<file path="src/rtl/decode_sequencer_if.sv">
// Bus bundle between the decode run controller and its clients / SRAM controller.
// The master modport is the controller view; the slave modport is the client side.
interface decode_sequencer_if #(
    parameter int unsigned ADDR_W = 18
);
    logic              Go;
    logic              UART_done;
    logic [ADDR_W-1:0] UART_addr;
    logic [15:0]       UART_wdata;
    logic              UART_we_n;
    logic [ADDR_W-1:0] M2_addr;
    logic [15:0]       M2_wdata;
    logic              M2_we_n;
    logic [ADDR_W-1:0] M1_addr;
    logic [15:0]       M1_wdata;
    logic              M1_we_n;
    logic [ADDR_W-1:0] VGA_addr;
    logic              M2_Stop;
    logic              M1_Stop;

    logic              M2_Start;
    logic              M1_Start;
    logic              Client_resetn;
    logic [ADDR_W-1:0] SRAM_address;
    logic [15:0]       SRAM_write_data;
    logic              SRAM_we_n;
    logic              VGA_enable;
    logic              Busy;
    logic              Error;
    logic [2:0]        Stage;

    modport master (
        input  Go, UART_done, UART_addr, UART_wdata, UART_we_n,
        input  M2_addr, M2_wdata, M2_we_n, M1_addr, M1_wdata, M1_we_n,
        input  VGA_addr, M2_Stop, M1_Stop,
        output M2_Start, M1_Start, Client_resetn, SRAM_address, SRAM_write_data,
        output SRAM_we_n, VGA_enable, Busy, Error, Stage
    );

    modport slave (
        output Go, UART_done, UART_addr, UART_wdata, UART_we_n,
        output M2_addr, M2_wdata, M2_we_n, M1_addr, M1_wdata, M1_we_n,
        output VGA_addr, M2_Stop, M1_Stop,
        input  M2_Start, M1_Start, Client_resetn, SRAM_address, SRAM_write_data,
        input  SRAM_we_n, VGA_enable, Busy, Error, Stage
    );
endinterface

</file>
<file path="src/rtl/decode_sequencer.sv">
// Run controller for the decode path: UART upload -> M2 -> M1 -> VGA, owning the single SRAM port.
// The SRAM mux is registered; gap states insert a no-write bubble at each ownership change.
module decode_sequencer #(
    parameter logic [31:0] TIMEOUT_CYCLES = 32'd4000000,
    parameter bit          BYPASS_M2      = 1'b0,
    parameter int unsigned ADDR_W         = 18
) (
    input logic                Clock,
    input logic                Reset,
    decode_sequencer_if.master bus
);
    typedef enum logic [2:0] {
        StIdle = 3'd0,
        StUart = 3'd1,
        StGap1 = 3'd2,
        StM2   = 3'd3,
        StGap2 = 3'd4,
        StM1   = 3'd5,
        StDone = 3'd6,
        StErr  = 3'd7
    } state_t;

    state_t            state_q, state_d;
    logic              go_q;
    logic [1:0]        rearm_q, rearm_d;
    logic [31:0]       tmo_q, tmo_d;
    logic [ADDR_W-1:0] addr_q, addr_d;
    logic [15:0]       data_q, data_d;
    logic              we_n_q, we_n_d;
    logic              go_edge, timeout, counting;

    assign go_edge  = bus.Go & ~go_q;
    assign timeout  = (tmo_q == TIMEOUT_CYCLES - 32'd1);
    assign counting = (state_q == StUart) || (state_q == StM2) || (state_q == StM1);

    always_comb begin
        state_d = state_q;
        rearm_d = rearm_q;
        // rearm_q counts down the two Client_resetn-low cycles before a new run starts
        if (rearm_q != 2'd0) begin
            rearm_d = rearm_q - 2'd1;
            if (rearm_q == 2'd1) state_d = StUart;
        end else begin
            unique case (state_q)
                StIdle, StDone, StErr: begin
                    if (go_edge) rearm_d = 2'd2;
                end
                StUart: begin
                    if (bus.UART_done)  state_d = BYPASS_M2 ? StGap2 : StGap1;
                    else if (timeout)   state_d = StErr;
                end
                StGap1: state_d = StM2;
                StM2: begin
                    if (bus.M2_Stop)    state_d = StGap2;
                    else if (timeout)   state_d = StErr;
                end
                StGap2: state_d = StM1;
                StM1: begin
                    if (bus.M1_Stop)    state_d = StDone;
                    else if (timeout)   state_d = StErr;
                end
            endcase
        end
    end

    always_comb begin
        if (state_d != state_q) tmo_d = '0;
        else if (counting)      tmo_d = tmo_q + 32'd1;
        else                    tmo_d = tmo_q;
    end

    // Owner follows the current state; the request is registered onto the SRAM port.
    always_comb begin
        addr_d = '0;
        data_d = '0;
        we_n_d = 1'b1;
        unique case (state_q)
            StUart: begin
                addr_d = bus.UART_addr;
                data_d = bus.UART_wdata;
                we_n_d = bus.UART_we_n;
            end
            StM2: begin
                addr_d = bus.M2_addr;
                data_d = bus.M2_wdata;
                we_n_d = bus.M2_we_n;
            end
            StM1: begin
                addr_d = bus.M1_addr;
                data_d = bus.M1_wdata;
                we_n_d = bus.M1_we_n;
            end
            StDone: addr_d = bus.VGA_addr;
            default: ;
        endcase
    end

    always_ff @(posedge Clock or posedge Reset) begin
        if (Reset) begin
            state_q <= StIdle;
            go_q    <= 1'b0;
            rearm_q <= 2'd0;
            tmo_q   <= '0;
            addr_q  <= '0;
            data_q  <= '0;
            we_n_q  <= 1'b1;
        end else begin
            state_q <= state_d;
            go_q    <= bus.Go;
            rearm_q <= rearm_d;
            tmo_q   <= tmo_d;
            addr_q  <= addr_d;
            data_q  <= data_d;
            we_n_q  <= we_n_d;
        end
    end

    assign bus.M2_Start        = (state_q == StM2) & ~bus.M2_Stop;
    assign bus.M1_Start        = (state_q == StM1) & ~bus.M1_Stop;
    assign bus.Client_resetn   = (rearm_q == 2'd0);
    assign bus.SRAM_address    = addr_q;
    assign bus.SRAM_write_data = data_q;
    assign bus.SRAM_we_n       = we_n_q;
    assign bus.VGA_enable      = (state_q == StDone);
    assign bus.Busy            = (state_q != StIdle) && (state_q != StDone) && (state_q != StErr);
    assign bus.Error           = (state_q == StErr);
    assign bus.Stage           = state_q;
endmodule

</file>
<file path="src/flat_wrapper.sv">
// flat-port wrapper written by rule: the top's interface ports become plain ports
module decode_sequencer_flat 
#(
    parameter logic [31:0] TIMEOUT_CYCLES = 32'd4000000,
    parameter bit          BYPASS_M2      = 1'b0,
    parameter int unsigned ADDR_W         = 18
)
  (Clock, Reset, bus_Go, bus_UART_done, bus_UART_addr, bus_UART_wdata, bus_UART_we_n, bus_M2_addr, bus_M2_wdata, bus_M2_we_n, bus_M1_addr, bus_M1_wdata, bus_M1_we_n, bus_VGA_addr, bus_M2_Stop, bus_M1_Stop, bus_M2_Start, bus_M1_Start, bus_Client_resetn, bus_SRAM_address, bus_SRAM_write_data, bus_SRAM_we_n, bus_VGA_enable, bus_Busy, bus_Error, bus_Stage);
  decode_sequencer_if #(.ADDR_W(ADDR_W)) bus_i ();
  input logic Clock;
  input logic Reset;
  input wire logic [$bits(bus_i.Go)-1:0] bus_Go;
  input wire logic [$bits(bus_i.UART_done)-1:0] bus_UART_done;
  input wire logic [$bits(bus_i.UART_addr)-1:0] bus_UART_addr;
  input wire logic [$bits(bus_i.UART_wdata)-1:0] bus_UART_wdata;
  input wire logic [$bits(bus_i.UART_we_n)-1:0] bus_UART_we_n;
  input wire logic [$bits(bus_i.M2_addr)-1:0] bus_M2_addr;
  input wire logic [$bits(bus_i.M2_wdata)-1:0] bus_M2_wdata;
  input wire logic [$bits(bus_i.M2_we_n)-1:0] bus_M2_we_n;
  input wire logic [$bits(bus_i.M1_addr)-1:0] bus_M1_addr;
  input wire logic [$bits(bus_i.M1_wdata)-1:0] bus_M1_wdata;
  input wire logic [$bits(bus_i.M1_we_n)-1:0] bus_M1_we_n;
  input wire logic [$bits(bus_i.VGA_addr)-1:0] bus_VGA_addr;
  input wire logic [$bits(bus_i.M2_Stop)-1:0] bus_M2_Stop;
  input wire logic [$bits(bus_i.M1_Stop)-1:0] bus_M1_Stop;
  output wire logic [$bits(bus_i.M2_Start)-1:0] bus_M2_Start;
  output wire logic [$bits(bus_i.M1_Start)-1:0] bus_M1_Start;
  output wire logic [$bits(bus_i.Client_resetn)-1:0] bus_Client_resetn;
  output wire logic [$bits(bus_i.SRAM_address)-1:0] bus_SRAM_address;
  output wire logic [$bits(bus_i.SRAM_write_data)-1:0] bus_SRAM_write_data;
  output wire logic [$bits(bus_i.SRAM_we_n)-1:0] bus_SRAM_we_n;
  output wire logic [$bits(bus_i.VGA_enable)-1:0] bus_VGA_enable;
  output wire logic [$bits(bus_i.Busy)-1:0] bus_Busy;
  output wire logic [$bits(bus_i.Error)-1:0] bus_Error;
  output wire logic [$bits(bus_i.Stage)-1:0] bus_Stage;
  assign bus_i.Go = bus_Go;
  assign bus_i.UART_done = bus_UART_done;
  assign bus_i.UART_addr = bus_UART_addr;
  assign bus_i.UART_wdata = bus_UART_wdata;
  assign bus_i.UART_we_n = bus_UART_we_n;
  assign bus_i.M2_addr = bus_M2_addr;
  assign bus_i.M2_wdata = bus_M2_wdata;
  assign bus_i.M2_we_n = bus_M2_we_n;
  assign bus_i.M1_addr = bus_M1_addr;
  assign bus_i.M1_wdata = bus_M1_wdata;
  assign bus_i.M1_we_n = bus_M1_we_n;
  assign bus_i.VGA_addr = bus_VGA_addr;
  assign bus_i.M2_Stop = bus_M2_Stop;
  assign bus_i.M1_Stop = bus_M1_Stop;
  assign bus_M2_Start = bus_i.M2_Start;
  assign bus_M1_Start = bus_i.M1_Start;
  assign bus_Client_resetn = bus_i.Client_resetn;
  assign bus_SRAM_address = bus_i.SRAM_address;
  assign bus_SRAM_write_data = bus_i.SRAM_write_data;
  assign bus_SRAM_we_n = bus_i.SRAM_we_n;
  assign bus_VGA_enable = bus_i.VGA_enable;
  assign bus_Busy = bus_i.Busy;
  assign bus_Error = bus_i.Error;
  assign bus_Stage = bus_i.Stage;
  decode_sequencer #(.TIMEOUT_CYCLES(TIMEOUT_CYCLES), .BYPASS_M2(BYPASS_M2), .ADDR_W(ADDR_W)) u_core (.Clock(Clock), .Reset(Reset), .bus(bus_i));
endmodule
</file>
<file path="config.mk">
export PLATFORM = asap7
export DESIGN_NAME = decode_sequencer_flat
export DESIGN_NICKNAME = d
export VERILOG_FILES = /design/src/rtl/decode_sequencer_if.sv /design/src/rtl/decode_sequencer.sv /design/src/flat_wrapper.sv
export SDC_FILE = /design/constraint.sdc
export NUM_CORES = 1
export LEC_CHECK = 0
export BUFFER_PORTS_ARGS = -buffer_cell BUFx2_ASAP7_75t_R
export CELL_PAD_IN_SITES_DETAIL_PLACEMENT = 1
export CELL_PAD_IN_SITES_GLOBAL_PLACEMENT = 2
export CORE_ASPECT_RATIO = 0.5
export CORE_MARGIN = 2.5
export CORE_UTILIZATION = 32
export CORNER = BC
export DETAILED_ROUTE_END_ITERATION = 12
export PLACE_DENSITY_LB_ADDON = 0.1
export SYNTH_ARGS = -nofsm -noshare
export SYNTH_HDL_FRONTEND = slang
export SYNTH_SLANG_ARGS = --single-unit
</file>
<file path="constraint.sdc">
# times in ps, capacitances in fF
create_clock -name Clock -period 346 [get_ports Clock]
set_input_delay 69.2 -clock Clock [delete_from_list [all_inputs] [get_ports Clock]]
set_output_delay 69.2 -clock Clock [all_outputs]
set_load 2 [all_outputs]
</file>
<file path="asap7_excerpts/config.mk">
# Excerpt of asap7/config.mk
# A value set with ?= is a default, which the design's own settings replace.
export DONT_USE_CELLS          = *x1p*_ASAP7* *xp*_ASAP7*
export DONT_USE_CELLS          += SDF* ICG*
export IO_PLACER_H             ?= M4
export IO_PLACER_V             ?= M5
export MIN_ROUTING_LAYER       ?= M2
export MIN_CLK_ROUTING_LAYER   ?= M4
export MAX_ROUTING_LAYER       ?= M7
</file>
<file path="asap7_excerpts/tech.lef">
# Excerpt of asap7/lef/asap7_tech_1x_201209.lef
LAYER M2
  TYPE ROUTING ;
  DIRECTION HORIZONTAL ;
  WIDTH 0.018 ;
  PITCH 0.045 0.036 ;
END M2
LAYER M3
  TYPE ROUTING ;
  DIRECTION VERTICAL ;
  PITCH 0.036 ;
  WIDTH 0.018 ;
END M3
LAYER M4
  TYPE ROUTING ;
  DIRECTION HORIZONTAL ;
  PITCH 0.048 ;
  WIDTH 0.024 ;
END M4
LAYER M5
  TYPE ROUTING ;
  DIRECTION VERTICAL ;
  PITCH 0.048 ;
  WIDTH 0.024 ;
END M5
LAYER M6
  TYPE ROUTING ;
  DIRECTION HORIZONTAL ;
  PITCH 0.064 ;
  WIDTH 0.032 ;
END M6
LAYER M7
  TYPE ROUTING ;
  DIRECTION VERTICAL ;
  PITCH 0.064 ;
  WIDTH 0.032 ;
  TYPE ROUTING ;
  DIRECTION VERTICAL ;
END M7
# Excerpt of asap7/lef/asap7sc7p5t_28_R_1x_220121a.lef
SITE asap7sc7p5t
  CLASS CORE ;
  SIZE 0.054 BY 0.270 ;
END asap7sc7p5t
</file>
<file path="asap7_excerpts/setRC.tcl">
# Excerpt of asap7/setRC.tcl
# Resistance in kohm and capacitance in fF, per um of wire. Final timing uses extracted values instead.
set_layer_rc -layer M2 -resistance 4.62311E-02 -capacitance 1.84542E-01
set_layer_rc -layer M3 -resistance 3.63251E-02 -capacitance 1.53955E-01
set_layer_rc -layer M4 -resistance 2.03083E-02 -capacitance 1.89434E-01
set_layer_rc -layer M5 -resistance 1.93005E-02 -capacitance 1.71593E-01
set_layer_rc -layer M6 -resistance 1.18619E-02 -capacitance 1.76146E-01
set_layer_rc -layer M7 -resistance 1.25311E-02 -capacitance 1.47030E-01
set_wire_rc -signal -resistance 3.23151E-02 -capacitance 1.73323E-01
set_wire_rc -clock -resistance 5.13971E-02 -capacitance 1.44549E-01
</file>
<file path="asap7_excerpts/cells.lib">
/* Parts of the Liberty data used for synthesis and timing (excerpt, values as in the source). It
   holds, for a selection of cell families, the type with the most instances after synthesis of the
   first run. Some cells of the worst setup path after layout of the first run are included. Some of
   that path's arcs have their delay table, in full. All files have the units and conditions of the
   first. Everything else is left out. */
/* asap7/lib/NLDM/asap7sc7p5t_INVBUF_RVT_FF_nldm_220122.lib.gz */
library (asap7sc7p5t_INVBUF_RVT_FF_nldm_211120) {
  delay_model : table_lookup;
  capacitive_load_unit (1,ff);
  leakage_power_unit : "1pW";
  time_unit : "1ps";
  voltage_unit : "1V";
  nom_temperature : 0;
  nom_voltage : 0.77;
  operating_conditions (PVT_0P77V_0C) {
    process : 1;
    temperature : 0;
    voltage : 0.77;
  }
  cell (INVx1_ASAP7_75t_R) {
    area : 0.04374;
    leakage_power () {
      value : 32.6162;
    }
    pin (Y) {
      direction : output;
      function : "!A";
    }
    pin (A) {
      direction : input;
      capacitance : 0.683716;
    }
  }
}
/* asap7/lib/NLDM/asap7sc7p5t_SIMPLE_RVT_FF_nldm_211120.lib.gz */
library (asap7sc7p5t_SIMPLE_RVT_FF_nldm_250407) {
  lu_table_template (delay_template_7x7) {
    variable_1 : input_net_transition;
    variable_2 : total_output_net_capacitance;
  }
  cell (AND2x2_ASAP7_75t_R) {
    area : 0.08748;
    cell_leakage_power : 91.3895;
    leakage_power () {
      value : 91.3895;
    }
    pin (Y) {
      direction : output;
      function : "(A * B)";
    }
    pin (A) {
      direction : input;
      capacitance : 0.565527;
    }
    pin (B) {
      direction : input;
      capacitance : 0.577011;
    }
  }
  cell (AND3x1_ASAP7_75t_R) {
    area : 0.08748;
    pin (Y) {
      direction : output;
      function : "(A * B * C)";
      timing () {
        related_pin : "C";
        timing_sense : positive_unate;
        timing_type : combinational;
        cell_fall (delay_template_7x7) {
          index_1 ("5, 10, 20, 40, 80, 160, 320");
          index_2 ("0.72, 1.44, 2.88, 5.76, 11.52, 23.04, 46.08");
          values ( \
            "11.4215, 13.3751, 16.9057, 23.6723, 37.0274, 63.6743, 116.904", \
            "13.1027, 15.0537, 18.5917, 25.3606, 38.7264, 65.3638, 118.613", \
            "15.9746, 17.9579, 21.5274, 28.2997, 41.6746, 68.3109, 121.508", \
            "20.0091, 22.0642, 25.6933, 32.5355, 45.9396, 72.5796, 125.792", \
            "25.5281, 27.711, 31.4229, 38.2771, 51.6962, 78.3985, 131.616", \
            "33.1798, 35.5966, 39.5165, 46.4319, 59.8208, 86.5019, 139.816", \
            "44.1841, 46.9954, 51.2825, 58.402, 71.8316, 98.5371, 151.861" \
          );
        }
      }
    }
    pin (A) {
      direction : input;
      capacitance : 0.653322;
    }
    pin (B) {
      direction : input;
      capacitance : 0.612447;
    }
    pin (C) {
      direction : input;
      capacitance : 0.645417;
    }
  }
}
/* asap7/lib/NLDM/asap7sc7p5t_SEQ_RVT_FF_nldm_220123.lib */
library (asap7sc7p5t_SEQ_RVT_FF_nldm_220123) {
  lu_table_template (delay_template_7x7) {
    variable_1 : input_net_transition;
    variable_2 : total_output_net_capacitance;
  }
  cell (DFFASRHQNx1_ASAP7_75t_R) {
    area : 0.37908;
    leakage_power () {
      value : 190.671;
    }
    pin (QN) {
      direction : output;
      function : "IQN";
      timing () {
        related_pin : "CLK";
        timing_sense : non_unate;
        timing_type : rising_edge;
        cell_fall (delay_template_7x7) {
          index_1 ("5, 10, 20, 40, 80, 160, 320");
          index_2 ("0.72, 1.44, 2.88, 5.76, 11.52, 23.04, 46.08");
          values ( \
            "36.5224, 40.4407, 46.7566, 56.3899, 71.9257, 99.6584, 153.253", \
            "38.0546, 41.9779, 48.2945, 57.9249, 73.4601, 101.169, 154.744", \
            "40.8568, 44.7739, 51.0991, 60.73, 76.2625, 103.966, 157.508", \
            "45.0069, 48.9207, 55.2367, 64.8754, 80.4174, 108.155, 161.747", \
            "50.5199, 54.4289, 60.7485, 70.3828, 85.9414, 113.695, 167.257", \
            "57.7569, 61.6462, 67.9493, 77.5765, 93.1119, 120.851, 174.49", \
            "66.8251, 70.6945, 76.9778, 86.5942, 102.135, 129.85, 183.41" \
          );
        }
      }
    }
    pin (CLK) {
      direction : input;
      capacitance : 0.503152;
    }
    pin (D) {
      direction : input;
      capacitance : 0.623429;
    }
    pin (RESETN) {
      direction : input;
      capacitance : 0.802909;
    }
    pin (SETN) {
      direction : input;
      capacitance : 1.16446;
    }
    ff (IQN,IQNN) {
      clear : "!SETN";
      clocked_on : "CLK";
      next_state : "!D";
      preset : "!RESETN";
    }
  }
}
</file>
* The excerpt's cells in the synthesized netlist of the first run
** Instances and area
- DFFASRHQNx1 :: number 73, area of all instances 27.673 um2
- INVx1 :: number 51, area of all instances 2.231 um2
- AND2x2 :: number 42, area of all instances 3.674 um2
- AND3x1 :: number 17, area of all instances 1.487 um2
- other types (28) :: number 238, area of all instances 25.777 um2
- total :: number 421, area of all instances 60.842 um2

* Slew, load and delay along the final worst setup path of the first run
Loads are pin plus wire capacitance. Wire resistance can move a delay away from a plain table lookup.
** Launch
- Kind :: flip-flop to flip-flop
- Launch clock arrival :: 47.0 ps
** Arcs
- DFFASRHQNx1 :: timing arc CLK->QN, transitions rise->fall, wire delay to the input 0.0 ps, input transition 17.1 ps, load capacitance 9.72 fF, cell delay 69.9 ps
- BUFx3 :: timing arc A->Y, transitions fall->fall, wire delay to the input 0.5 ps, input transition 62.9 ps, load capacitance 18.29 fF, cell delay 36.8 ps
- AND3x1 :: timing arc C->Y, transitions fall->fall, wire delay to the input 1.4 ps, input transition 39.1 ps, load capacitance 1.50 fF, cell delay 22.0 ps
- BUFx3 :: timing arc A->Y, transitions fall->fall, wire delay to the input 0.2 ps, input transition 11.2 ps, load capacitance 16.40 fF, cell delay 24.3 ps
- AOI21x1 :: timing arc A2->Y, transitions fall->rise, wire delay to the input 0.4 ps, input transition 33.9 ps, load capacitance 0.60 fF, cell delay 11.9 ps
- OR5x1 :: timing arc E->Y, transitions rise->rise, wire delay to the input 0.0 ps, input transition 15.2 ps, load capacitance 5.90 fF, cell delay 31.8 ps
- AND2x2 :: timing arc B->Y, transitions rise->rise, wire delay to the input 0.7 ps, input transition 40.1 ps, load capacitance 21.81 fF, cell delay 47.3 ps
- AND4x1 :: timing arc A->Y, transitions rise->rise, wire delay to the input 8.3 ps, input transition 78.2 ps, load capacitance 0.71 fF, cell delay 31.8 ps
** At the end point
- Data arrival time :: 334.5 ps
- Required time :: 379.2 ps
- Setup slack :: 44.7 ps

==> results of run 1 <==
==> metrics by stage <==
step	power [W]	setup WS [ps]
5_1_grt	0.00150	35.8
6_report	0.00143	44.7
4_1_cts	0.00145	46.9
3_3_place_gp	0.00119	54.2
2_1_floorplan	0.00101	84.6
3_5_place_dp	0.00120	50.2
==> how the worst max path moves through the flow <==
stage / end / slack [ps] / depth (start not counted) / start
global placement: u_core.tmo_q[31]$_DFFE_PP0P_ / 54 / 7 / u_core.bus.Stage[1]$_DFF_PP0_
detailed placement: u_core.tmo_q[31]$_DFFE_PP0P_ / 50 / 7 / u_core.bus.Stage[1]$_DFF_PP0_
CTS: u_core.tmo_q[31]$_DFFE_PP0P_ / 47 / 7 / u_core.bus.Stage[1]$_DFF_PP0_
floorplan: u_core.bus.SRAM_we_n$_DFF_PP1_ / 85 / 1 / Reset
finish: u_core.tmo_q[0]$_DFFE_PP0P_ / 45 / 7 / u_core.bus.Stage[1]$_DFF_PP0_
global route: u_core.tmo_q[0]$_DFFE_PP0P_ / 36 / 7 / u_core.bus.Stage[1]$_DFF_PP0_
==> cell families after synthesis <==
logic type | share of synthesized area [%]
flip-flops | 45.5
other | 0.0719
XOR/XNOR | 4.48
AND/OR/NAND/NOR | 21.2
buffers and inverters | 7.52
AO/OA/AOI/OAI | 21.3
==> cell type report <==
cell class	instances	share of cell area [%]
Clock buffer	13	2.19
Inverter	51	2.83
Sequential cell	73	34.9
Clock inverter	3	0.294
Tap cell	70	2.57
Multi-Input combinational cell	265	36.0
Timing Repair Buffer	184	17.2
Tie cell	73	4.03
==> power by group <==
| group | internal [W] | switching (W) |
|---|---|---|
| sequential | 0.000349 | 0.0000468 |
| clock | 0.000131 | 0.000118 |
| combinational | 0.000350 | 0.000433 |
==> cell usage in the layout, fill, tap and decap left out, types with 2 or more instances in the layout <==
master | netlist | final
BUFx12 | 0 | 2
OR4x1 | 7 | 7
OR3x1 | 14 | 14
NAND2x1 | 16 | 16
AO22x1 | 16 | 16
INVx1 | 51 | 50
BUFx8 | 0 | 2
AND2x2 | 42 | 42
BUFx4 | 0 | 9
AO32x1 | 20 | 20
AO221x1 | 19 | 19
XOR2x2 | 16 | 16
OR5x1 | 6 | 6
INVx3 | 0 | 2
BUFx2 | 25 | 172
AO21x1 | 25 | 25
TIEHIx1 | 1 | 73
AND5x1 | 2 | 2
AND3x1 | 17 | 17
DFFASRHQNx1 | 73 | 73
OR2x2 | 6 | 6
OA21x2 | 10 | 10
BUFx3 | 6 | 11
OAI21x1 | 14 | 14
NOR2x1 | 2 | 2
AND4x1 | 23 | 23
==> routing by layer <==
layer | vias up | routed length (um) | part of all wire [%]
M1 | 1908 | - | -
M2 | 2827 | 737 | 39
M3 | 321 | 708 | 37
M4 | 93 | 324 | 17
M5 | 0 | 141 | 7.4
M6 | 0 | 0 | 0
M7 | - | 0 | 0
==> registers in the layout, indices dropped and copies added, names as in the netlist <==
signal,count
u_core.tmo_q,32
u_core.rearm_q,2
u_core.bus.Stage,3
u_core.bus.SRAM_address,18
u_core.bus.SRAM_we_n,1
u_core.bus.SRAM_write_data,16
u_core.go_q,1
==> tab_implementation.tex, run 1 <==
\begin{tabular}{lr}
\hline
Metric & Value \\
\hline
\multicolumn{2}{l}{\textbf{Floorplanning}} \\
\quad Starting utilization of the core area & 33.1\% \\
\quad CORE AREA & 184 um\^{}2 \\
\quad Full die area & 361 um\^{}2 \\
\quad Width of the die & 24.5 um \\
\quad Boundary pin count & $\sim$170 \\
\quad Die height & 14.8 um \\
\quad Site row count & 35 \\
\multicolumn{2}{l}{\textbf{Detailed routing}} \\
\quad Pre-antenna DRT Iters & 3 \\
\quad Routed vias & about 5.1k \\
\quad Detail-routed via count per cell & about 7 \\
\quad Initial detailed-routing violation count & 115 \\
\quad Remaining antenna violation count & 0 \\
\quad Routed WL & around 1.9 mm \\
\quad Post-detailed-route DRC marker count & 0 \\
\quad Wirelength per Cell & between 2 and 3 um \\
\multicolumn{2}{l}{\textbf{STA}} \\
\quad Tightest slew margin relative to the limit & between 60\% and 70\% \\
\quad Setup repair after global routing missed its margin & false \\
\quad Final Max Slew Viols & 0 \\
\quad Fmax achieved & 3.32 GHz \\
\quad Worst-Margin Slew & 117 ps \\
\quad Number of hold violations in the final report & 0 \\
\quad Worst slack on hold paths & 20.1 ps \\
\quad Aggregate negative setup slack & 0 ps \\
\quad Post-route minimum period & 301 ps \\
\quad Fraction of the cycle the final worst path needs & 87.1\% \\
\quad Count of final setup violators & 0 \\
\quad Worst Clk Skew & 3.23 ps \\
\multicolumn{2}{l}{\textbf{Layout}} \\
\quad Proportion of layout cells with a drive suffix above 1 & 42.4\% \\
\quad Net count of the finished layout & 786 \\
\quad Area growth from synthesis to layout & 30.4\% \\
\quad Fin util & 43.2\% \\
\quad Number of standard cells in the final layout excluding fillers & 732 \\
\quad Footprint of the flip-flops and latches & 27.7 um\^{}2 \\
\quad Count of inserted antenna diode cells & 0 \\
\quad Multi-input logic area & about 29 um\^{}2 \\
\quad Number of fill cells in the layout & 1,217 \\
\quad Final design instance area without fill & 79.3 um\^{}2 \\
\multicolumn{2}{l}{\textbf{CTS}} \\
\quad CTS buffer count & 9 \\
\quad Post-cts repair resize count & 0 \\
\quad Root buffer cell & BUFx4 \\
\quad H-tree levels & 3 \\
\quad Clock tree from TritonCTS & done \\
\quad Hold\_buf cts & 0 \\
\quad Number of sinks handled by clock tree synthesis & 73 \\
\quad Clock transition at the registers of the reported paths & 17 ps \\
\quad Max clock buf depth & 2 \\
\quad Post-CTS repair timing setup buffer count & 0 \\
\quad Clock insertion delay at the later pin of the skew report & 48 ps \\
\multicolumn{2}{l}{\textbf{Synthesis}} \\
\quad Most used DFF post-synth & DFFASRHQNx1 \\
\quad Sequential cell area fraction in the yosys report & between 40\% and 50\% \\
\quad Number of unique standard cell types used by synthesis & 32 \\
\quad Share of async-settable or async-resettable flops after synthesis & 100\% \\
\quad Register bit count reported by yosys & 73 \\
\quad Average instance area after synthesis & 0.145 um\^{}2 \\
\quad Most frequent cell after synthesis & DFFASRHQNx1 \\
\quad Number of cells produced by synthesis & 421 \\
\quad Cells taking the most area after synthesis & DFFASRHQNx1 (45\%), AND2x2 (6.0\%), AO221x1 (4.6\%) \\
\quad Area leader, netlist & DFFASRHQNx1 \\
\quad Share of the synthesized area in the top cell type & $\sim$45\% \\
\quad Count of warnings emitted by yosys & 1 \\
\quad Cell area after technology mapping & 60.8 um\^{}2 \\
\quad Leading cell types by count after synthesis & DFFASRHQNx1 (73), INVx1 (51), AND2x2 (42), AO21x1 (25), BUFx2 (25) \\
\multicolumn{2}{l}{\textbf{Critical path}} \\
\quad Top fanout value on the critical path & 25 \\
\quad Cells on worst reg2reg path & 7 \\
\quad Critical Setup Path Class & flip-flop to flip-flop \\
\quad Largest delay share family, worst path & simple AND/OR/NAND/NOR gates \\
\quad Crit end category & flip-flop \\
\quad Capturing point of the worst reg2reg path & u\_core.tmo\_q[0]\$\_DFFE\_PP0P\_ \\
\quad Worst path cell trace & BUFx3, AND3x1, BUFx3, AOI21x1, OR5x1, AND2x2, AND4x1 \\
\quad Startpoint class of the critical path & flip-flop \\
\quad Worst endpoint required time & about 380 ps \\
\quad Crit path DAT & 335 ps \\
\quad Largest stage delay on the critical path & 70 ps \\
\quad Most Frequent Cell on Critical Path & BUFx3 \\
\quad Setup slack on the worst flop-to-flop path & between 40 and 50 ps \\
\quad Buffers \& Inverters on Critical Path & 2 \\
\quad Cell type of the slowest stage on the worst timing path & DFFASRHQNx1 \\
\quad Startpoint of the worst register-to-register path & u\_core.bus.Stage[1]\$\_DFF\_PP0\_ \\
\multicolumn{2}{l}{\textbf{Global routing}} \\
\quad Vias in the first global route & roughly 4.8k \\
\quad M2 demand-to-capacity share in global routing & about an eighth \\
\quad Pin count of the biggest net entering global routing & 42 \\
\quad Layer carrying the most global-route usage & M2 \\
\quad Global-route wire length before repair & 2.79 mm \\
\quad GRT Util Overall & 6.16\% \\
\quad M4 demand-to-capacity share in global routing & 5.16\% \\
\quad Global-route track usage on M3 & 9.78\% \\
\quad Total congestion overflow after global routing & 0 \\
\multicolumn{2}{l}{\textbf{Place}} \\
\quad Final weighted congestion in routability-driven placement & roughly 0.54 \\
\quad DP Area & 77.3 um\^{}2 \\
\quad Placed instance count & 716 \\
\quad Number of buffer cells added on primary ports & 172 \\
\quad Detail Placement HPWL & about 1.5 mm \\
\multicolumn{2}{l}{\textbf{Worst hold path}} \\
\quad Critical hold path startpoint & bus\_Go \\
\quad Number of cells on the worst hold path & 1 \\
\quad Worst Hold Endpoint & u\_core.go\_q\$\_DFF\_PP0\_ \\
\quad Tightest Hold Check Type & input pin to flip-flop \\
\multicolumn{2}{l}{\textbf{Power}} \\
\quad Leak pwr & 37.5 nW \\
\quad Largest vdd supply drop & 5.11 mV \\
\quad Total power per unit cell area & 18,000 nW/um\^{}2 \\
\multicolumn{2}{l}{\textbf{Outcome}} \\
\quad Status & completed \\
\multicolumn{2}{l}{\textbf{Flow run}} \\
\quad Number of maximum-capacitance violations & 0 \\
\hline
\end{tabular}
No activity file was read; power rests on OpenSTA's default activity.
==> run 2, diff against run 1 <==
--- a/config.mk
+++ b/config.mk
@@ -5,14 +5,14 @@
 export SDC_FILE = /design/constraint.sdc
 export NUM_CORES = 1
 export LEC_CHECK = 0
-export BUFFER_PORTS_ARGS = -buffer_cell BUFx2_ASAP7_75t_R
 export CELL_PAD_IN_SITES_DETAIL_PLACEMENT = 1
 export CELL_PAD_IN_SITES_GLOBAL_PLACEMENT = 2
 export CORE_ASPECT_RATIO = 0.5
 export CORE_MARGIN = 2.5
-export CORE_UTILIZATION = 32
+export CORE_UTILIZATION = 40
 export CORNER = BC
 export DETAILED_ROUTE_END_ITERATION = 12
+export DONT_BUFFER_PORTS = 1
 export PLACE_DENSITY_LB_ADDON = 0.1
 export SYNTH_ARGS = -nofsm -noshare
 export SYNTH_HDL_FRONTEND = slang
==> run 2 against run 1 <==
Compared with the run above:
- worst hold slack worse by 12 ps
- sequential power hardly changed
- fmax is 1.8% higher
- final cell count is 25% lower
- count of clock-buffer cells in the layout stayed put
- non-clock buffer count is 172 lower
- first-iteration DRC count is 26% higher
- wire length is 7.0% lower
- die area is 15% lower
- design area is 16% lower
==> tab_implementation.tex, run 2 (synthesized netlist as in run 1, its figures left out) <==
\begin{tabular}{lr}
\hline
Metric & Value \\
\hline
\multicolumn{2}{l}{\textbf{Floorplanning}} \\
\quad Full die area & between 300 and 400 um\^{}2 \\
\quad Boundary pin count & 173 \\
\quad CORE AREA & 146 um\^{}2 \\
\quad Die height & 13.7 um \\
\quad Starting utilization of the core area & 41.8\% \\
\quad Width of the die & $\sim$22 um \\
\quad Site row count & 31 \\
\multicolumn{2}{l}{\textbf{CTS}} \\
\quad H-tree levels & 3 \\
\quad CTS buffer count & 9 \\
\quad Number of sinks handled by clock tree synthesis & 73 \\
\quad Clock tree from TritonCTS & done \\
\quad Post-CTS repair timing setup buffer count & 0 \\
\quad Hold\_buf cts & 0 \\
\quad Clock insertion delay at the later pin of the skew report & 48 ps \\
\quad Clock transition at the registers of the reported paths & around 17 ps \\
\quad Max clock buf depth & 2 \\
\quad Root buffer cell & BUFx4 \\
\quad Post-cts repair resize count & 0 \\
\multicolumn{2}{l}{\textbf{Layout}} \\
\quad Count of inserted antenna diode cells & 0 \\
\quad Fin util & 45.7\% \\
\quad Largest reg by FF count & u\_core.tmo\_q \\
\quad Number of fill cells in the layout & 904 \\
\quad Area growth from synthesis to layout & 9.37\% \\
\quad Most frequent cells in the layout & DFFASRHQNx1 (73), TIEHIx1 (73), INVx1 (50), AND2x2 (42), AO21x1 (25) \\
\quad Net count of the finished layout & a little over 600 \\
\quad Flip-flop count of the largest register after layout & 32 \\
\quad Proportion of layout cells with a drive suffix above 1 & 22.2\% \\
\multicolumn{2}{l}{\textbf{Detailed routing}} \\
\quad Initial detailed-routing violation count & between 100 and 150 \\
\quad Routed WL & 1.78 mm \\
\quad Remaining antenna violation count & 0 \\
\quad Pre-antenna DRT Iters & 4 \\
\quad Post-detailed-route DRC marker count & 0 \\
\quad Detail-routed via count per cell & 8.15 \\
\quad Routed vias & roughly 4.5k \\
\quad Wirelength per Cell & 3.22 um \\
\multicolumn{2}{l}{\textbf{Critical path}} \\
\quad Cells on worst reg2reg path & 7 \\
\quad Worst endpoint required time & 379 ps \\
\quad Cell type of the slowest stage on the worst timing path & DFFASRHQNx1 \\
\quad Critical Setup Path Class & flip-flop to flip-flop \\
\quad Worst path cell trace & INVx1, AND3x1, BUFx3, AO221x1, OA211x2, AND2x2, AND4x1 \\
\quad Capturing point of the worst reg2reg path & u\_core.tmo\_q[3]\$\_DFFE\_PP0P\_ \\
\quad Largest stage delay on the critical path & 67 ps \\
\quad Startpoint class of the critical path & flip-flop \\
\quad Crit path DAT & 329 ps \\
\quad Setup slack on the worst flop-to-flop path & 50 ps \\
\quad Top fanout value on the critical path & 25 \\
\quad Startpoint of the worst register-to-register path & u\_core.bus.Stage[0]\$\_DFF\_PP0\_ \\
\quad Crit end category & flip-flop \\
\multicolumn{2}{l}{\textbf{Place}} \\
\quad Final weighted congestion in routability-driven placement & 0.568 \\
\quad Detail Placement HPWL & 1.42 mm \\
\quad Number of buffer cells added on primary ports & 0 \\
\multicolumn{2}{l}{\textbf{Outcome}} \\
\quad Status & completed \\
\multicolumn{2}{l}{\textbf{Worst hold path}} \\
\quad Worst Hold Endpoint & u\_core.go\_q\$\_DFF\_PP0\_ \\
\quad Number of cells on the worst hold path & 0 \\
\quad Critical hold path startpoint & bus\_Go \\
\quad Tightest Hold Check Type & input pin to flip-flop \\
\multicolumn{2}{l}{\textbf{STA}} \\
\quad Worst Clk Skew & 3.88 ps \\
\quad Tightest slew margin relative to the limit & $\sim$64\% \\
\quad Setup repair after global routing missed its margin & false \\
\quad Number of hold violations in the final report & 0 \\
\quad Aggregate negative setup slack & 0 ps \\
\quad Post-route minimum period & around 300 ps \\
\quad Count of final setup violators & 0 \\
\quad Final Max Slew Viols & 0 \\
\quad Fraction of the cycle the final worst path needs & 85.5\% \\
\quad Worst slack on hold paths & $\sim$8 ps \\
\quad Worst-Margin Slew & 116 ps \\
\quad Fmax achieved & 3.38 GHz \\
\multicolumn{2}{l}{\textbf{Power}} \\
\quad Largest vdd supply drop & 3.85 mV \\
\quad Leak pwr & 29.7 nW \\
\quad Total power per unit cell area & 19,600 nW/um\^{}2 \\
\multicolumn{2}{l}{\textbf{Global routing}} \\
\quad Global-route wire length before repair & 2.61 mm \\
\quad Total congestion overflow after global routing & 0 \\
\quad Vias in the first global route & about 4.4k \\
\quad GRT Util Overall & 6.76\% \\
\quad Pin count of the biggest net entering global routing & 32 \\
\multicolumn{2}{l}{\textbf{Flow run}} \\
\quad Number of maximum-capacitance violations & 0 \\
\hline
\end{tabular}
==> run 2: per-layer routing <==
metal / global-route usage [%] / wire (um) / up-vias
M6: 0 / 0 / 0
M4: 5.97 / 320 / 110
M1: - / - / 1564
M3: 11.0 / 688 / 388
M5: 4.39 / 194 / 0
M7: 0 / 0 / -
M2: 12.5 / 573 / 2438
==> run 2: cell type report <==
class                      instances  area (um^2)  area share, %
tap                               62         1.81           2.72
sequential                        73         27.7           41.6
clock buffer                      13         1.74           2.61
tie                               73         3.19           4.80
clock inverter                     3        0.233          0.351
multi-input combinational        265         28.5           42.9
timing repair buffer              12         1.11           1.67
inverter                          51         2.25           3.37
==> run 2: power breakdown <==
| part | switching [W] | internal, W |
|---|---|---|
| logic | 0.000397 | 0.000260 |
| registers | 0.0000497 | 0.000349 |
| clock network | 0.000118 | 0.000131 |
==> run 2: worst max path at each step <==
| stage | startpoint | endpoint | cells after the start |
|---|---|---|---|
| after floorplan | Reset | u_core.bus.SRAM_we_n$_DFF_PP1_ | 1 |
| after global placement | u_core.tmo_q[4]$_DFFE_PP0P_ | u_core.tmo_q[31]$_DFFE_PP0P_ | 6 |
| after detailed placement | u_core.bus.Stage[0]$_DFF_PP0_ | u_core.tmo_q[3]$_DFFE_PP0P_ | 7 |
| after CTS | u_core.bus.Stage[0]$_DFF_PP0_ | u_core.tmo_q[3]$_DFFE_PP0P_ | 7 |
| after global routing | u_core.bus.Stage[0]$_DFF_PP0_ | u_core.tmo_q[3]$_DFFE_PP0P_ | 7 |
| final | u_core.bus.Stage[0]$_DFF_PP0_ | u_core.tmo_q[3]$_DFFE_PP0P_ | 7 |
==> run 2: per-stage QoR <==
step	cells	total power (W)	worst slack, ps	instance area [um^2]
3_3_place_gp	536	0.00106	67.3	64.6
4_1_cts	552	0.00132	56.4	66.5
2_1_floorplan	493	0.00101	84.6	64.0
6_report	552	0.00130	50.2	66.5
5_1_grt	552	0.00136	38.9	66.5
3_5_place_dp	536	0.00107	60.1	64.6
==> run 2: worst max-delay path, delay by kind of cell, from the launching register on <==
kind                   cells  cell delay (ps)
buffers and inverters      2               49
AO/OA/AOI/OAI              2               58
flip-flops                 1               67
AND/OR/NAND/NOR            3               94
==> run 3, diff against run 2 <==
--- a/config.mk
+++ b/config.mk
@@ -14,6 +14,8 @@
 export DETAILED_ROUTE_END_ITERATION = 12
 export DONT_BUFFER_PORTS = 1
 export PLACE_DENSITY_LB_ADDON = 0.1
+export RECOVER_POWER = 50
+export SLEW_MARGIN = 20
 export SYNTH_ARGS = -nofsm -noshare
 export SYNTH_HDL_FRONTEND = slang
 export SYNTH_SLANG_ARGS = --single-unit
==> run 3 against run 2 <==
Compared with the run above:
- worst setup slack worse by 0.32 ps
- first-iteration DRC count stayed put
- sequential power hardly changed
- register-to-register slack hardly changed
- non-clock buffer count stayed put
- clock skew hardly changed
- fmax is 0.11% lower
- critical path type unchanged
- largest cell class unchanged
==> tab_implementation.tex, run 3 (synthesized netlist as in run 1, its figures left out) <==
\begin{tabular}{lr}
\hline
Metric & Value \\
\hline
\multicolumn{2}{l}{\textbf{Detailed routing}} \\
\quad Routed vias & 4,505 \\
\quad Wirelength per Cell & $\sim$3.2 um \\
\quad Routed WL & 1.78 mm \\
\quad Initial detailed-routing violation count & roughly 150 \\
\quad Post-detailed-route DRC marker count & 0 \\
\quad Detail-routed via count per cell & 8.16 \\
\quad Remaining antenna violation count & 0 \\
\quad Pre-antenna DRT Iters & 4 \\
\multicolumn{2}{l}{\textbf{Place}} \\
\quad Final weighted congestion in routability-driven placement & 0.568 \\
\quad Number of buffer cells added on primary ports & 0 \\
\quad DP Area & between 60 and 70 um\^{}2 \\
\quad Detail Placement HPWL & 1.42 mm \\
\multicolumn{2}{l}{\textbf{STA}} \\
\quad Worst Clk Skew & roughly 3.9 ps \\
\quad Worst-Margin Slew & 200 ps \\
\quad Setup repair after global routing missed its margin & false \\
\quad Fraction of the cycle the final worst path needs & 85.6\% \\
\quad Aggregate negative setup slack & 0 ps \\
\quad Final Max Slew Viols & 0 \\
\quad Post-route minimum period & 296 ps \\
\quad Fmax achieved & approximately 3.4 GHz \\
\quad Count of final setup violators & 0 \\
\quad Number of hold violations in the final report & 0 \\
\quad Tightest slew margin relative to the limit & 37.4\% \\
\multicolumn{2}{l}{\textbf{CTS}} \\
\quad Post-CTS repair timing setup buffer count & 0 \\
\quad Number of sinks handled by clock tree synthesis & 73 \\
\quad CTS buffer count & 9 \\
\quad Post-cts repair resize count & 0 \\
\quad Clock transition at the registers of the reported paths & 17 ps \\
\quad Hold\_buf cts & 0 \\
\quad Clock insertion delay at the later pin of the skew report & 48 ps \\
\quad H-tree levels & 3 \\
\quad Root buffer cell & BUFx4 \\
\quad Clock tree from TritonCTS & done \\
\quad Max clock buf depth & 2 \\
\multicolumn{2}{l}{\textbf{Layout}} \\
\quad Largest reg by FF count & u\_core.tmo\_q \\
\quad Most frequent cells in the layout & DFFASRHQNx1 (73), TIEHIx1 (73), INVx1 (51), AND2x2 (42), AO21x1 (25) \\
\quad Area growth from synthesis to layout & 9.30\% \\
\quad Proportion of layout cells with a drive suffix above 1 & between 20 and 25\% \\
\quad Number of fill cells in the layout & $\sim$900 \\
\quad Flip-flop count of the largest register after layout & 32 \\
\quad Net count of the finished layout & just over 600 \\
\quad Count of inserted antenna diode cells & 0 \\
\quad Final design instance area without fill & 66.5 um\^{}2 \\
\multicolumn{2}{l}{\textbf{Global routing}} \\
\quad GRT Util Overall & 6.76\% \\
\quad Vias in the first global route & 4,367 \\
\quad Pin count of the biggest net entering global routing & 32 \\
\quad Total congestion overflow after global routing & 0 \\
\quad Global-route wire length before repair & roughly 2.6 mm \\
\multicolumn{2}{l}{\textbf{Power}} \\
\quad Combinational Power Share & 50.4\% \\
\quad Part of the total power dissipated in the clock network & approximately a fifth \\
\quad Net switching share of the total power & 43.3\% \\
\quad Total power per unit cell area & $\sim$20,000 nW/um\^{}2 \\
\quad Switching power total & between 0.0005 and 0.0006 W \\
\quad Cell Int Power & about 0.00074 W \\
\quad Largest vdd supply drop & around 3.9 mV \\
\quad Leak pwr & between 20 and 30 nW \\
\quad Sequential share of power & 30.5\% \\
\multicolumn{2}{l}{\textbf{Critical path}} \\
\quad Crit end category & flip-flop \\
\quad Worst endpoint required time & 379 ps \\
\quad Top fanout value on the critical path & 25 \\
\quad Largest stage delay on the critical path & about 67 ps \\
\quad Worst path cell trace & INVx1, AND3x1, BUFx3, AO221x1, OA211x2, AND2x2, AND4x1 \\
\quad Critical Setup Path Class & flip-flop to flip-flop \\
\quad Startpoint class of the critical path & flip-flop \\
\quad Cell type of the slowest stage on the worst timing path & DFFASRHQNx1 \\
\quad Crit path DAT & 329 ps \\
\multicolumn{2}{l}{\textbf{Floorplanning}} \\
\quad Boundary pin count & 173 \\
\quad Width of the die & 22.4 um \\
\quad CORE AREA & 146 um\^{}2 \\
\quad Full die area & 308 um\^{}2 \\
\quad Site row count & 31 \\
\quad Die height & approximately 14 um \\
\quad Starting utilization of the core area & approximately two fifths \\
\multicolumn{2}{l}{\textbf{Outcome}} \\
\quad Status & completed \\
\multicolumn{2}{l}{\textbf{Flow run}} \\
\quad Number of maximum-capacitance violations & 0 \\
\multicolumn{2}{l}{\textbf{Worst hold path}} \\
\quad Tightest Hold Check Type & input pin to flip-flop \\
\hline
\end{tabular}
==> run 3: cell count changes in the layout (fill, tap and decap cells not counted) <==
cell	previous run	this run
INVx2	1	0
INVx1	50	51
BUFx3	11	9
BUFx2	0	2
==> run 3: worst max-delay path, delay by kind of cell (launching register included) <==
kind	cells	cell delay, ps
AO/OA/AOI/OAI	2	58
buffers and inverters	2	49
AND/OR/NAND/NOR	3	95
flip-flops	1	67
==> run 3: area by class of cell <==
class	count	area (um^2)	share of cell area [%]
multi-input combinational	265	28.5	42.9
sequential	73	27.7	41.6
tie	73	3.19	4.80
inverter	51	2.23	3.35
tap	62	1.81	2.72
clock buffer	13	1.74	2.61
timing repair buffer	12	1.08	1.62
clock inverter	3	0.233	0.351
==> run 3: path summary, 6_finish.rpt <==
check	from	end	slack (ps)	depth (start not counted)
worst max-delay path	u_core.bus.Stage[0]$_DFF_PP0_	u_core.tmo_q[3]$_DFFE_PP0P_	50	7
worst min register to register	u_core.go_q$_DFF_PP0_	u_core.rearm_q[1]$_DFFE_PP0P_	47	2
max in group asynchronous	Reset	u_core.bus.Stage[1]$_DFF_PP0_	186	2
min in group asynchronous	Reset	u_core.tmo_q[27]$_DFFE_PP0P_	56	1
worst max register to register	u_core.bus.Stage[0]$_DFF_PP0_	u_core.tmo_q[3]$_DFFE_PP0P_	50	7
worst min-delay path	bus_Go	u_core.go_q$_DFF_PP0_	8	0
==> run 3: power by group through the flow <==
stage	clock, W	sequential (W)	combinational (W)
final	0.000249	0.000398	0.000657
after global routing	0.000261	0.000404	0.000700
after global placement	0	0.000403	0.000653
after floorplan	0	0.000385	0.000629
after detailed placement	0	0.000405	0.000665
after CTS	0.000253	0.000399	0.000665
==> run 3: metal layers <==
layer / wire [um] / GRT usage, % / vias up / part of all wire (%)
M7: 0 / 0 / - / 0
M5: 194 / 4.39 / 0 / 11
M4: 318 / 5.97 / 110 / 18
M3: 689 / 11.0 / 384 / 39
M1: - / - / 1564 / -
M2: 576 / 12.5 / 2447 / 32
M6: 0 / 0 / 0 / 0
==> run 3: metrics by stage <==
| stage | setup slack (ps) | instances | hold slack (ps) | total power, W | util (%) |
|---|---|---|---|---|---|
| floorplan | 84.6 | 493 | 47.7 | 0.00101 | - |
| global placement | 67.3 | 536 | 48.6 | 0.00106 | 44.4 |
| detailed placement | 60.1 | 536 | 49.1 | 0.00107 | 44.4 |
| CTS | 56.4 | 552 | 6.99 | 0.00132 | 45.7 |
| global route | 38.9 | 552 | 4.87 | 0.00136 | 45.7 |
| finish | 49.8 | 552 | 7.92 | 0.00130 | 45.7 |
